===== config.mk =====
export PLATFORM = ihp-sg13g2
export DESIGN_NAME = period_meter
export DESIGN_NICKNAME = d
export VERILOG_FILES = /design/src/rtl/period_meter_pkg.sv /design/src/rtl/edge_sync.sv /design/src/rtl/period_meter.sv
export SDC_FILE = /design/constraint.sdc
export NUM_CORES = 1
export LEC_CHECK = 0
export BUFFER_PORTS_ARGS = -buffer_cell sg13g2_buf_4
export CAP_MARGIN = 10
export CORE_MARGIN = 20
export CORE_UTILIZATION = 30
export CTS_CLUSTER_SIZE = 5
export DETAILED_ROUTE_END_ITERATION = 8
export PLACE_DENSITY = 0.55
export SETUP_SLACK_MARGIN = 0.1
export SYNTH_ARGS = -nofsm -noshare
export SYNTH_HDL_FRONTEND = slang
export SYNTH_HIERARCHICAL = 1
export SYNTH_SLANG_ARGS = --single-unit

===== constraint.sdc =====
create_clock -name CLOCK_50 -period 3.7 [get_ports CLOCK_50]
set_input_delay 0.74 -clock CLOCK_50 [delete_from_list [all_inputs] [get_ports CLOCK_50]]
set_output_delay 0.74 -clock CLOCK_50 [all_outputs]
set_load 0.01 [all_outputs]

===== src/rtl/period_meter_pkg.sv =====
// period_meter shared types.
// FSM state encoding for the period measurement control.
package period_meter_pkg;

  typedef enum logic [1:0] {
    IDLE,
    ARMED,
    MEASURE,
    HOLD
  } pm_state_t;

endpackage


===== src/rtl/edge_sync.sv =====
// Two-flop synchronizer plus rising-edge detector.
// Reusable for buttons and other asynchronous inputs.
module edge_sync (
  input  logic clk_i,
  input  logic rst_ni,
  input  logic d_i,
  output logic edge_o
);

  logic sync1_q;
  logic sync2_q;
  logic prev_q;

  // Resynchronize the input and keep one cycle of history.
  always_ff @(posedge clk_i) begin
    if (!rst_ni) begin
      sync1_q <= 1'b0;
      sync2_q <= 1'b0;
      prev_q  <= 1'b0;
    end else begin
      sync1_q <= d_i;
      sync2_q <= sync1_q;
      prev_q  <= sync2_q;
    end
  end

  assign edge_o = sync2_q & ~prev_q;

endmodule


===== src/rtl/period_meter.sv =====
// Measures the spacing of rising edges on pulse_in in clock cycles.
// Results are offered on a valid/ready handshake.
module period_meter
  import period_meter_pkg::*;
#(
  parameter int MAX = 50000000,
  parameter int W   = $clog2(MAX + 1)
) (
  input  logic         CLOCK_50,
  input  logic         reset,
  input  logic         pulse_in,
  input  logic         start,
  output logic         busy,
  output logic [W-1:0] period,
  output logic         overflow,
  output logic         valid,
  input  logic         ready
);

  localparam logic [W-1:0] MaxW = W'(MAX);
  localparam logic [W-1:0] One  = W'(1);

  pm_state_t    state_q, state_d;
  logic [W-1:0] cnt_q, cnt_d;
  logic [W-1:0] period_q, period_d;
  logic         ovf_q, ovf_d;
  logic         edge_det;

  edge_sync u_sync (
    .clk_i  (CLOCK_50),
    .rst_ni (reset),
    .d_i    (pulse_in),
    .edge_o (edge_det)
  );

  // State, counter and result registers.
  always_ff @(posedge CLOCK_50) begin
    if (!reset) begin
      state_q  <= IDLE;
      cnt_q    <= '0;
      period_q <= '0;
      ovf_q    <= 1'b0;
    end else begin
      state_q  <= state_d;
      cnt_q    <= cnt_d;
      period_q <= period_d;
      ovf_q    <= ovf_d;
    end
  end

  // Next-state logic; an edge wins over overflow.
  always_comb begin
    state_d  = state_q;
    cnt_d    = cnt_q;
    period_d = period_q;
    ovf_d    = ovf_q;
    unique case (state_q)
      IDLE: begin
        if (start) state_d = ARMED;
      end
      ARMED: begin
        if (edge_det) begin
          cnt_d   = One;
          state_d = MEASURE;
        end
      end
      MEASURE: begin
        if (edge_det) begin
          period_d = cnt_q;
          ovf_d    = 1'b0;
          state_d  = HOLD;
        end else if (cnt_q == MaxW) begin
          period_d = MaxW;
          ovf_d    = 1'b1;
          state_d  = HOLD;
        end else begin
          cnt_d = cnt_q + One;
        end
      end
      HOLD: begin
        if (ready) state_d = IDLE;
      end
      default: state_d = IDLE;
    endcase
  end

  assign busy     = (state_q == ARMED) ||
                    (state_q == MEASURE);
  assign valid    = (state_q == HOLD);
  assign period   = period_q;
  assign overflow = ovf_q;

endmodule

**Word level (Yosys, flattened, before mapping)**

Cells that the tools add are included.

- Equal/unequal tests: 10
- Add/subtract/negate cells: 1
- Muxes and demuxes: 14
- Bitwise logic cells: 2
- Reductions and logical operators: 7

Operators by type and width:

| operator | count |
|---|---|
| $mux W26 | 5 |
| $pmux W26 S2 | 1 |
| $add A26 B1 Y26 const B | 1 |
| $eq A26 B26 Y1 const B | 1 |
| $mux W2 | 5 |
| $ne A2 B2 Y1 const B | 4 |
| $pmux W2 S4 | 1 |
| $reduce_and A4 Y1 | 2 |
| $eq A2 B2 Y1 const B | 2 |
| $reduce_bool A2 Y1 | 2 |
| $ne A3 B3 Y1 const B | 1 |
| $eq A2 B1 Y1 const B | 1 |
| $logic_not A2 Y1 | 1 |
| $mux W1 | 2 |
| $ne A2 B1 Y1 const B | 1 |
| $reduce_and A2 Y1 | 1 |
| $and A1 B1 Y1 | 1 |
| $logic_or A1 B1 Y1 | 1 |
| $not A1 Y1 | 1 |

- Output and inout port bits: 29
- Logic and storage cells: 41
- Bits of input ports: 5
- Register bits after elaboration: 58

**Logic depth before layout (Yosys ltp)**

Gate-level depths: netlist of the first run.

- Word-level depth: 4
- Gate-level depth with buffers: 7
- Gate-level depth less buffers: 6

**Hierarchy**

The synthesis of the first run kept the hierarchy.

Modules (own cells, without submodules):

| module | area an instance (µm²) | times used | cells each | seq. area each (µm²) |
|---|---|---|---|---|
| period_meter | 5087.5 | 1 | 313 | 2694.4 |
| edge_sync | 194.1 | 1 | 8 | 147.0 |

**Worst setup path after synthesis of the first run**

Ideal clock, no wire load.

- Path kind: input to register
- From: input port reset
- To: register cnt_q[25]
- Path buffers: 2
- Library setup time: 0.127 ns
- Arrival: 1.224 ns
- Path slack: 2.349 ns
- Cell stages on the path: 4
- Data required time: 3.573 ns
- Path through: buf_1 -> nand2_1 -> buf_1 -> a21oi_1

RTL lines:

| item | line | RTL |
|---|---|---|
| start: declaration | period_meter.sv:10 | `input logic reset,` |
| end signal: assignment | period_meter.sv:45 | `cnt_q <= cnt_d;` |
| end: declaration | period_meter.sv:24 | `logic [W-1:0] cnt_q, cnt_d;` |

**Worst setup path in the final report of the first run**

- From: register state_q[1]
- To: output port busy

- Word-level cells in the longest chain between the ends: 2
- Elaborated cells between the ends (all ways): 3
- Classes of those cells: eq/ne: 2; reduce/logical: 1

RTL lines:

| item | line | RTL |
|---|---|---|
| start: declaration | period_meter.sv:23 | `pm_state_t state_q, state_d;` |
| start signal: assignment | period_meter.sv:44 | `state_q <= state_d;` |
| $eq A2 B1 Y1 or $eq A2 B2 Y1 (tied branches) | period_meter.sv:87, period_meter.sv:88 |  |
| $logic_or A1 B1 Y1 (*) | period_meter.sv:87 | `assign busy = (state_q == ARMED) \|\|` |
| end: declaration | period_meter.sv:13 | `output logic busy,` |

Every way passes the cells marked *; elsewhere a longest branch is shown, timed or not.

==> results.json, run 1 <==
{
  "finalHoldViolCount": 0,
  "cts_resized": 0,
  "yosys_most_used_dff": "dfrbpq_1",
  "hold_class": "reg2reg",
  "portBuffers": 33,
  "fin_crit_sh_pct": 47.13,
  "via_count": 2380,
  "finalNonFillerCells": 436,
  "fin_nets": 437,
  "core-area_sq_mm": 0.01703,
  "ir_worst_vdd_mv": 3.202,
  "clock_latency_ns": 0.33,
  "cap_violations": 0,
  "synth_area_sq_mm": 0.005282,
  "synth.area.top_cells": "dfrbpq_1 (54%), nor2_1 (7.0%), o21ai_1 (5.7%)",
  "path_max_fanout": 7,
  "synth_seq_cells": 58,
  "routed_via_density": 5.459,
  "syn_inst": 321,
  "maxSlewHeadroom_pct": 85.10,
  "slew_viol_final": 0,
  "drcViolationCount": 0,
  "gr-total-overflow": 0,
  "finClkSkew_ns": 0.004493,
  "violations": "fanout limit",
  "cts_tree": "done",
  "start_util_pct": 31.02,
  "drv_fanout": 1,
  "critPathArrivalTime_ns": 1.00,
  "max_freq_mhz": 573.4,
  "synth_top_area_cell": "dfrbpq_1",
  "cpLargestDelayFamily": "buffers and inverters",
  "power_uw": 1401,
  "ctsHoldBuffers": 0,
  "setup_viol": 0,
  "post-synth-top-count-cell": "dfrbpq_1",
  "wl_um": 9222,
  "hpwl_um": 7145,
  "synth-seq-area-share_pct": 53.80,
  "nWellTaps": 0,
  "min_period_ns": 1.744,
  "grt_pass1_vias": 2514,
  "antenna_left": 0,
  "critPathRequiredTime_ns": 2.96,
  "setup_tns_ns": 0,
  "syn_avg_cell_area_sq_um": 16.45,
  "dr.pass1.iters": 4,
  "post-cts-setup-buffer-count": 0,
  "wl_per_cell_um": 21.15,
  "htreeDepth": 4,
  "drt_iter0_drc": 114,
  "clk_pin_slew_worst_paths_ns": 0.03,
  "rows": 34,
  "antenna_found_initial": 0,
  "diodes": 0,
  "yosysWarnings": 4,
  "ys_types": 31,
  "synth_top_area_share_pct": 53.80,
  "gp_congestion": 0.4849,
  "crit_buf_inv": 2,
  "ctsLongestPathBuffers": 2,
  "io_pins": 34,
  "critPathCaptureType": "output port",
  "rsz0062_at_grt": "no",
  "track_usage_pct": 4.575,
  "critPathLaunchType": "flip-flop",
  "grt_max_degree": 17,
  "worstMarginPinSlew_ns": 0.3737,
  "die_w_um": 172.7,
  "cellLeakagePower_uw": 0.6753,
  "cts.sinks": 58,
  "fp.dieH_um": 172.7,
  "ctsRootBufferMaster": "buf_4",
  "grt_pass1_wl_um": 15060,
  "outcome": "finished with violations",
  "placed_cells_incl_taps": 413,
  "p_per_area_mw_per_mm2": 212.9,
  "crit_slowest_cell": "dfrbpq_1",
  "die-area_sq_mm": 0.02982,
  "cts_buffers": 17,
  "netlist_top_cells_count": "dfrbpq_1 (58), nor2_1 (51), o21ai_1 (33), a21oi_1 (31), inv_1 (22)",
  "syn_to_final_growth_pct": 24.63,
  "crit_path_cell_trace": "buf_1 > xor2_1 > buf_4",
  "crit_type": "reg2out",
  "drive_gt1_share_pct": 12.61,
  "cp_slowest_stage_delay_ns": 0.24,
  "nFillCells": 1110
}
[path summary, 6_finish.rpt]
kind / startpoint / endpoint / slack, ns / depth (start not counted)
setup reg to reg: u_sync/sync2_q$_SDFF_PN0_ / period[5]$_SDFFE_PN0P_ / 2.13 / 8
hold reg to reg: u_sync/sync1_q$_SDFF_PN0_ / u_sync/sync2_q$_SDFF_PN0_ / 0.26 / 1
hold / removal: u_sync/sync1_q$_SDFF_PN0_ / u_sync/sync2_q$_SDFF_PN0_ / 0.26 / 1
setup / recovery: state_q[1]$_SDFFE_PN0P_ / busy / 1.96 / 3
[cell usage in the layout (no fill, tap or decap), types with 11 or more instances in the layout]
cell type and instances:
a21oi_1 31, and2_1 21, buf_1 18, buf_4 34, buf_8 16, dfrbpq_1 58, inv_1 28, nand3_1 16
nand4_1 11, nor2_1 51, o21ai_1 33, tiehi 58, xor2_1 13
[report_power, final]
part / switching, uW / internal (uW) / total (uW)
Combinational: 25.8 / 11.3 / 37.2
Sequential: 2.09 / 853 / 855
Clock: 179 / 330 / 509
[through the flow]
stage | util, % | worst slack [ns] | cell area [sq um] | hold slack [ns]
finish | 38.66 | 1.956 | 6583 | 0.2626
global placement | 36.17 | 2.159 | 6158 | 0.2484
detailed placement | 36.17 | 2.107 | 6158 | 0.2559
CTS | 38.66 | 1.934 | 6583 | 0.2654
global route | 38.66 | 1.867 | 6583 | 0.2667
floorplan | - | 2.349 | 5688 | 0.2440
[cells by family (layout without fill, tap and decap cells)]
family / Yosys count / count (layout) / synth area share, %
AO/OA/AOI/OAI: 69 / 69 / 12.26
XOR/XNOR: 20 / 20 / 5.496
AND/OR/NAND/NOR: 133 / 133 / 22.57
buffers and inverters: 37 / 96 / 4.912
flip-flops: 58 / 58 / 53.80
multiplexers: 2 / 2 / 0.6871
other: 2 / 58 / 0.2748
[state kept, by name, summed over array words and instances (netlist names)]
signal	cells
overflow	1
u_sync/prev_q	1
state_q	2
period	26
cnt_q	26
u_sync/sync2_q	1
u_sync/sync1_q	1
[per-layer routing]
layer / up-vias / routed length [um] / GRT usage, %
Metal1: 1305 / - / -
Metal2: 1059 / 4893 / 11.09
Metal3: 16 / 4264 / 7.579
Metal4: 0 / 65 / 0
Metal5: - / 0 / 0
[cell type report]
| cell class | count | area, sq um | area share [%] |
|---|---|---|---|
| Tie cell | 58 | 420.9 | 6.395 |
| Timing Repair Buffer | 51 | 609.6 | 9.261 |
| Multi-Input combinational cell | 224 | 2166 | 32.91 |
| Sequential cell | 58 | 2841 | 43.16 |
| Clock inverter | 6 | 32.66 | 0.4961 |
| Clock buffer | 17 | 391.9 | 5.954 |
| Inverter | 22 | 119.8 | 1.819 |
(Power assumes the default switching activity.)
==> run 2, diff against run 1 <==
- clock period: 3.7 -> 1.7 ns (I/O delays scaled with it)
==> run 2 against run 1 <==
Net effect:
- the flow still finishes with violations (fanout limit)
- clock skew is 0.00094 ns lower
- sequential share of layout area is 0.31 points lower
- die area stayed put
- final area is 0.72% higher
- register-to-register slack worse by 1.9 ns
- flip-flop and latch count stayed put
- non-clock buffer count is 5 higher
- first-iteration DRC count is 16% lower
- highest routed layer unchanged
==> results.json, run 2 (synthesized netlist as in run 1, its figures left out) <==
{
  "min_delay_worst_endpoint": "u_sync/sync1_q$_SDFF_PN0_",
  "core-area_sq_mm": 0.01703,
  "die_w_um": 172.7,
  "crit_type": "reg2reg",
  "finClkSkew_ns": 0.003555,
  "critPathArrivalTime_ns": 1.63,
  "clk_pin_slew_worst_paths_ns": 0.03,
  "ctsRootBufferMaster": "buf_4",
  "setup_tns_ns": 0,
  "grt_pass1_wl_um": 16000,
  "antenna_left": 0,
  "wl_per_cell_um": 21.23,
  "fp.dieH_um": 172.7,
  "nFillCells": 1094,
  "p_per_area_mw_per_mm2": 461.1,
  "diodes": 0,
  "grt_pass1_vias": 2608,
  "cap_violations": 0,
  "max_freq_mhz": 700.6,
  "gr-total-overflow": 0,
  "clock_latency_ns": 0.32,
  "track_usage_pct": 4.781,
  "nWellTaps": 0,
  "outcome": "finished with violations",
  "min_period_ns": 1.427,
  "final_util_pct": 38.94,
  "critPathLaunchType": "flip-flop",
  "r2r-start": "state_q[1]$_SDFFE_PN0P_",
  "io_pins": 34,
  "antenna_found_initial": 0,
  "r2r_slack_ns": 0.27,
  "rr_endpoint": "period[7]$_SDFFE_PN0P_",
  "worstMarginPinSlew_ns": 0.3155,
  "wl_um": 9361,
  "rsz0062_at_grt": "yes",
  "drive_gt1_share_pct": 13.61,
  "path_max_fanout": 8,
  "critPathCaptureType": "flip-flop",
  "min_path_cells": 2,
  "maxSlewHeadroom_pct": 87.42,
  "rows": 34,
  "slew_viol_final": 0,
  "setup_viol": 0,
  "ctsLongestPathBuffers": 2,
  "drv_fanout": 1,
  "fin_nets": 442,
  "routed_via_density": 5.431,
  "hold_class": "in2reg",
  "start_util_pct": 31.02,
  "critPathRequiredTime_ns": 1.90,
  "cts.sinks": 58,
  "violations": "fanout limit",
  "fin_crit_sh_pct": 83.96,
  "htreeDepth": 4,
  "post_dp_cell_area_sq_mm": 0.006187,
  "via_count": 2395,
  "cellLeakagePower_uw": 0.6754,
  "dr.pass1.iters": 4,
  "die-area_sq_mm": 0.02982,
  "portBuffers": 33,
  "syn_to_final_growth_pct": 25.52,
  "rr_worst_depth": 6,
  "final_cell_mix": "dfrbpq_1 (58), tiehi (58), nor2_1 (51)",
  "ir_worst_vdd_mv": 3.639,
  "cts_tree": "done",
  "grt_max_degree": 17,
  "final_area_sq_mm": 0.006630,
  "hpwl_um": 7295,
  "gp_congestion": 0.4836,
  "cts_buffers": 17,
  "drcViolationCount": 0,
  "finalHoldViolCount": 0,
  "drt_iter0_drc": 96,
  "worstHoldStart": "pulse_in",
  "ctsHoldBuffers": 0
}
[run 2: cell types whose count changed in the layout (fill, tap and decap cells not counted)]
cell     before  now
nand2_1       9    8
buf_1        18   19
buf_2         0    4
nand2_2       0    1
[run 2: layout make-up]
cell class              count  area [sq um]  area share (%)
tie cells                  58         420.9           6.349
multi-input cells         224          2170           32.73
repair buffers             56         653.2           9.852
clock inverters             6         32.66          0.4926
inverters                  22         119.8           1.806
flip-flops and latches     58          2841           42.86
clock buffers              17         391.9           5.911
[run 2: how the worst max path moves through the flow]
stage,endpoint,from,cells after the start,slack [ns]
after floorplan,cnt_q[25]$_SDFFE_PN0P_,cnt_q[3]$_SDFFE_PN0P_,5,0.55
after global placement,period[7]$_SDFFE_PN0P_,state_q[1]$_SDFFE_PN0P_,6,0.16
after detailed placement,period[7]$_SDFFE_PN0P_,state_q[1]$_SDFFE_PN0P_,6,0.18
after CTS,period[7]$_SDFFE_PN0P_,state_q[1]$_SDFFE_PN0P_,6,0.18
after global routing,period[10]$_SDFFE_PN0P_,u_sync/sync2_q$_SDFF_PN0_,8,0.09
final,period[7]$_SDFFE_PN0P_,state_q[1]$_SDFFE_PN0P_,6,0.27
[run 2: power by group]
group          total, uW  switching [uW]  internal (uW)
clock network       1110             396            717
logic               82.5            56.6           25.8
registers           1860            4.84           1860
total               3060             457           2600
[run 2: through the flow]
stage | total power, uW | hold WS [ns] | cells | setup WS (ns)
final | 3057 | 0.1659 | 441 | 0.2727
after global routing | 3155 | 0.1376 | 441 | 0.09299
after detailed placement | 1960 | 0.2589 | 416 | 0.1847
after floorplan | 1936 | 0.2440 | 377 | 0.5482
after global placement | 1959 | 0.2544 | 416 | 0.1629
after CTS | 3087 | 0.1456 | 439 | 0.1822
[run 2: routing by layer]
layer	GRT usage, %	wire, um	up-vias
Metal1	-	-	1316
Metal2	11.79	5047	1057
Metal3	7.770	4203	22
Metal4	0	110	0
Metal5	0	0	-
[run 2: critical path: stages, from the launching register on]
cell,delay (ns)
dfrbpq_1,0.24
buf_1,0.17
nor2b_1,0.26
nand2_2,0.20
buf_1,0.20
o21ai_1,0.17
a21oi_1,0.06
[run 2: what timing repair did]
action,4_1_cts,5_1_grt
gates resized for setup,0,1
setup endpoints to repair,0,7
setup buffers,0,2
==> run 3, diff against run 2 <==
- clock period: 1.7 -> 1.4 ns (I/O delays scaled with it)
==> run 3 against run 2 <==
Net effect:
- the run still ends with fanout limit unresolved
- combinational power up 32%
- maximum frequency up 15%
- worst hold slack worse by 0.064 ns
- via count up 6.6%
- wire length up 4.3%
- final cell count up 7.7%
- clock-buffer cell count unchanged
- critical path depth up 2
- critical path type unchanged
==> results.json, run 3 (synthesized netlist as in run 1, its figures left out) <==
{
  "ctsLongestPathBuffers": 2,
  "p_per_area_mw_per_mm2": 537.2,
  "rsz0062_at_grt": "yes",
  "start_util_pct": 31.02,
  "mostFrequentLayoutCell": "tiehi",
  "endpoint": "cnt_q[17]$_SDFFE_PN0P_",
  "critPathArrivalTime_ns": 1.46,
  "diodes": 0,
  "dr.pass1.iters": 4,
  "drive_gt1_share_pct": 16.21,
  "fp.dieH_um": 172.7,
  "r2r-start": "u_sync/sync2_q$_SDFF_PN0_",
  "startpoint": "u_sync/sync2_q$_SDFF_PN0_",
  "drv_fanout": 1,
  "whs_ns": 0.1015,
  "finalHoldViolCount": 0,
  "drt_iter0_drc": 99,
  "grt_max_degree": 17,
  "setup_viol": 0,
  "gp_congestion": 0.4835,
  "setup_tns_ns": 0,
  "routed_via_density": 5.373,
  "rr_endpoint": "cnt_q[17]$_SDFFE_PN0P_",
  "worstMarginPinSlew_ns": 0.2718,
  "grt_pass1_vias": 2616,
  "ctsRootBufferMaster": "buf_4",
  "die-area_sq_mm": 0.02982,
  "r2r_slack_ns": 0.15,
  "rr_worst_depth": 8,
  "track_usage_pct": 4.696,
  "htreeDepth": 4,
  "core-area_sq_mm": 0.01703,
  "clock_latency_ns": 0.33,
  "wl_per_cell_um": 20.55,
  "clk_pin_slew_worst_paths_ns": 0.03,
  "maxSlewHeadroom_pct": 89.16,
  "syn_to_final_growth_pct": 31.81,
  "cts.sinks": 58,
  "critPathLaunchType": "flip-flop",
  "antenna_left": 0,
  "final_util_pct": 40.89,
  "antenna_found_initial": 0,
  "violations": "fanout limit",
  "hold_class": "in2reg",
  "cts_buffers": 17,
  "slew_viol_final": 0,
  "via_count": 2552,
  "cellLeakagePower_uw": 0.6585,
  "hpwl_um": 7248,
  "fin_crit_sh_pct": 88.98,
  "outcome": "finished with violations",
  "gr-total-overflow": 0,
  "critPathCaptureType": "flip-flop",
  "rows": 34,
  "portBuffers": 33,
  "min_period_ns": 1.246,
  "final_cell_mix": "tiehi (58), dfrbpq_1 (53), nor2_1 (50)",
  "finClkSkew_ns": 0.008232,
  "wl_um": 9760,
  "fin_nets": 476,
  "max_freq_mhz": 802.8,
  "crit_type": "reg2reg",
  "path_max_fanout": 8,
  "drcViolationCount": 0,
  "cap_violations": 0,
  "nWellTaps": 0,
  "cts_tree": "done",
  "ir_worst_vdd_mv": 18.80,
  "grt_pass1_wl_um": 15540,
  "die_w_um": 172.7,
  "critPathRequiredTime_ns": 1.62,
  "io_pins": 34
}
## run 3: what timing repair did
| item | 4_1_cts | 5_1_grt |
|---|---|---|
| setup endpoints to repair | 5 | 40 |
| gates resized for setup | 0 | 16 |
| cloned | 0 | 0 |
| setup buffers | 3 | 18 |
| pin swaps | 2 | 11 |
| hold buffers | 0 | 0 |
## run 3: critical path: stages (launching register included)
cell	delay, ns
dfrbpq_1	0.18
nor2b_2	0.15
nand3b_1	0.12
o21ai_1	0.13
buf_2	0.18
buf_1	0.09
nand4_1	0.11
xor2_1	0.12
nor2_1	0.05
## run 3: worst min-delay path by stage
stage	startpoint	end	cells after the start
finish	pulse_in	u_sync/sync1_q$_SDFF_PN0_	2
global route	pulse_in	u_sync/sync1_q$_SDFF_PN0_	2
CTS	pulse_in	u_sync/sync1_q$_SDFF_PN0_	2
detailed placement	u_sync/sync1_q$_SDFF_PN0_	u_sync/sync2_q$_SDFF_PN0_	1
global placement	u_sync/sync1_q$_SDFF_PN0_	u_sync/sync2_q$_SDFF_PN0_	1
floorplan	u_sync/sync1_q$_SDFF_PN0_	u_sync/sync2_q$_SDFF_PN0_	1
## run 3: power by group
part           switching, uW  internal (uW)
logic                   71.8           37.6
clock network            497            872
registers               5.70           2250
## run 3: cell type report
class | count | area, sq um
repair buffers | 90 | 954.4
tie cells | 58 | 420.9
clock inverters | 6 | 32.66
inverters | 22 | 119.8
multi-input cells | 224 | 2192
flip-flops and latches | 58 | 2850
fillers | 1091 | 10060
clock buffers | 17 | 391.9
## run 3: metal layers
metal,wire length (um),GRT usage [%],up-vias
Metal1,-,-,1381
Metal3,4497,8.117,37
Metal2,5040,10.95,1134
Metal4,222,0,0
Metal5,0,0,-
## run 3: per-stage QoR
stage,cells,area [sq um],setup WS [ns],power [uW]
finish,475,6962,0.1543,3740
global route,475,6962,0.06617,3876
CTS,457,6762,0.1077,3772
detailed placement,431,6294,0.06836,2381
global placement,431,6294,0.1021,2380
floorplan,377,5688,0.2482,2351
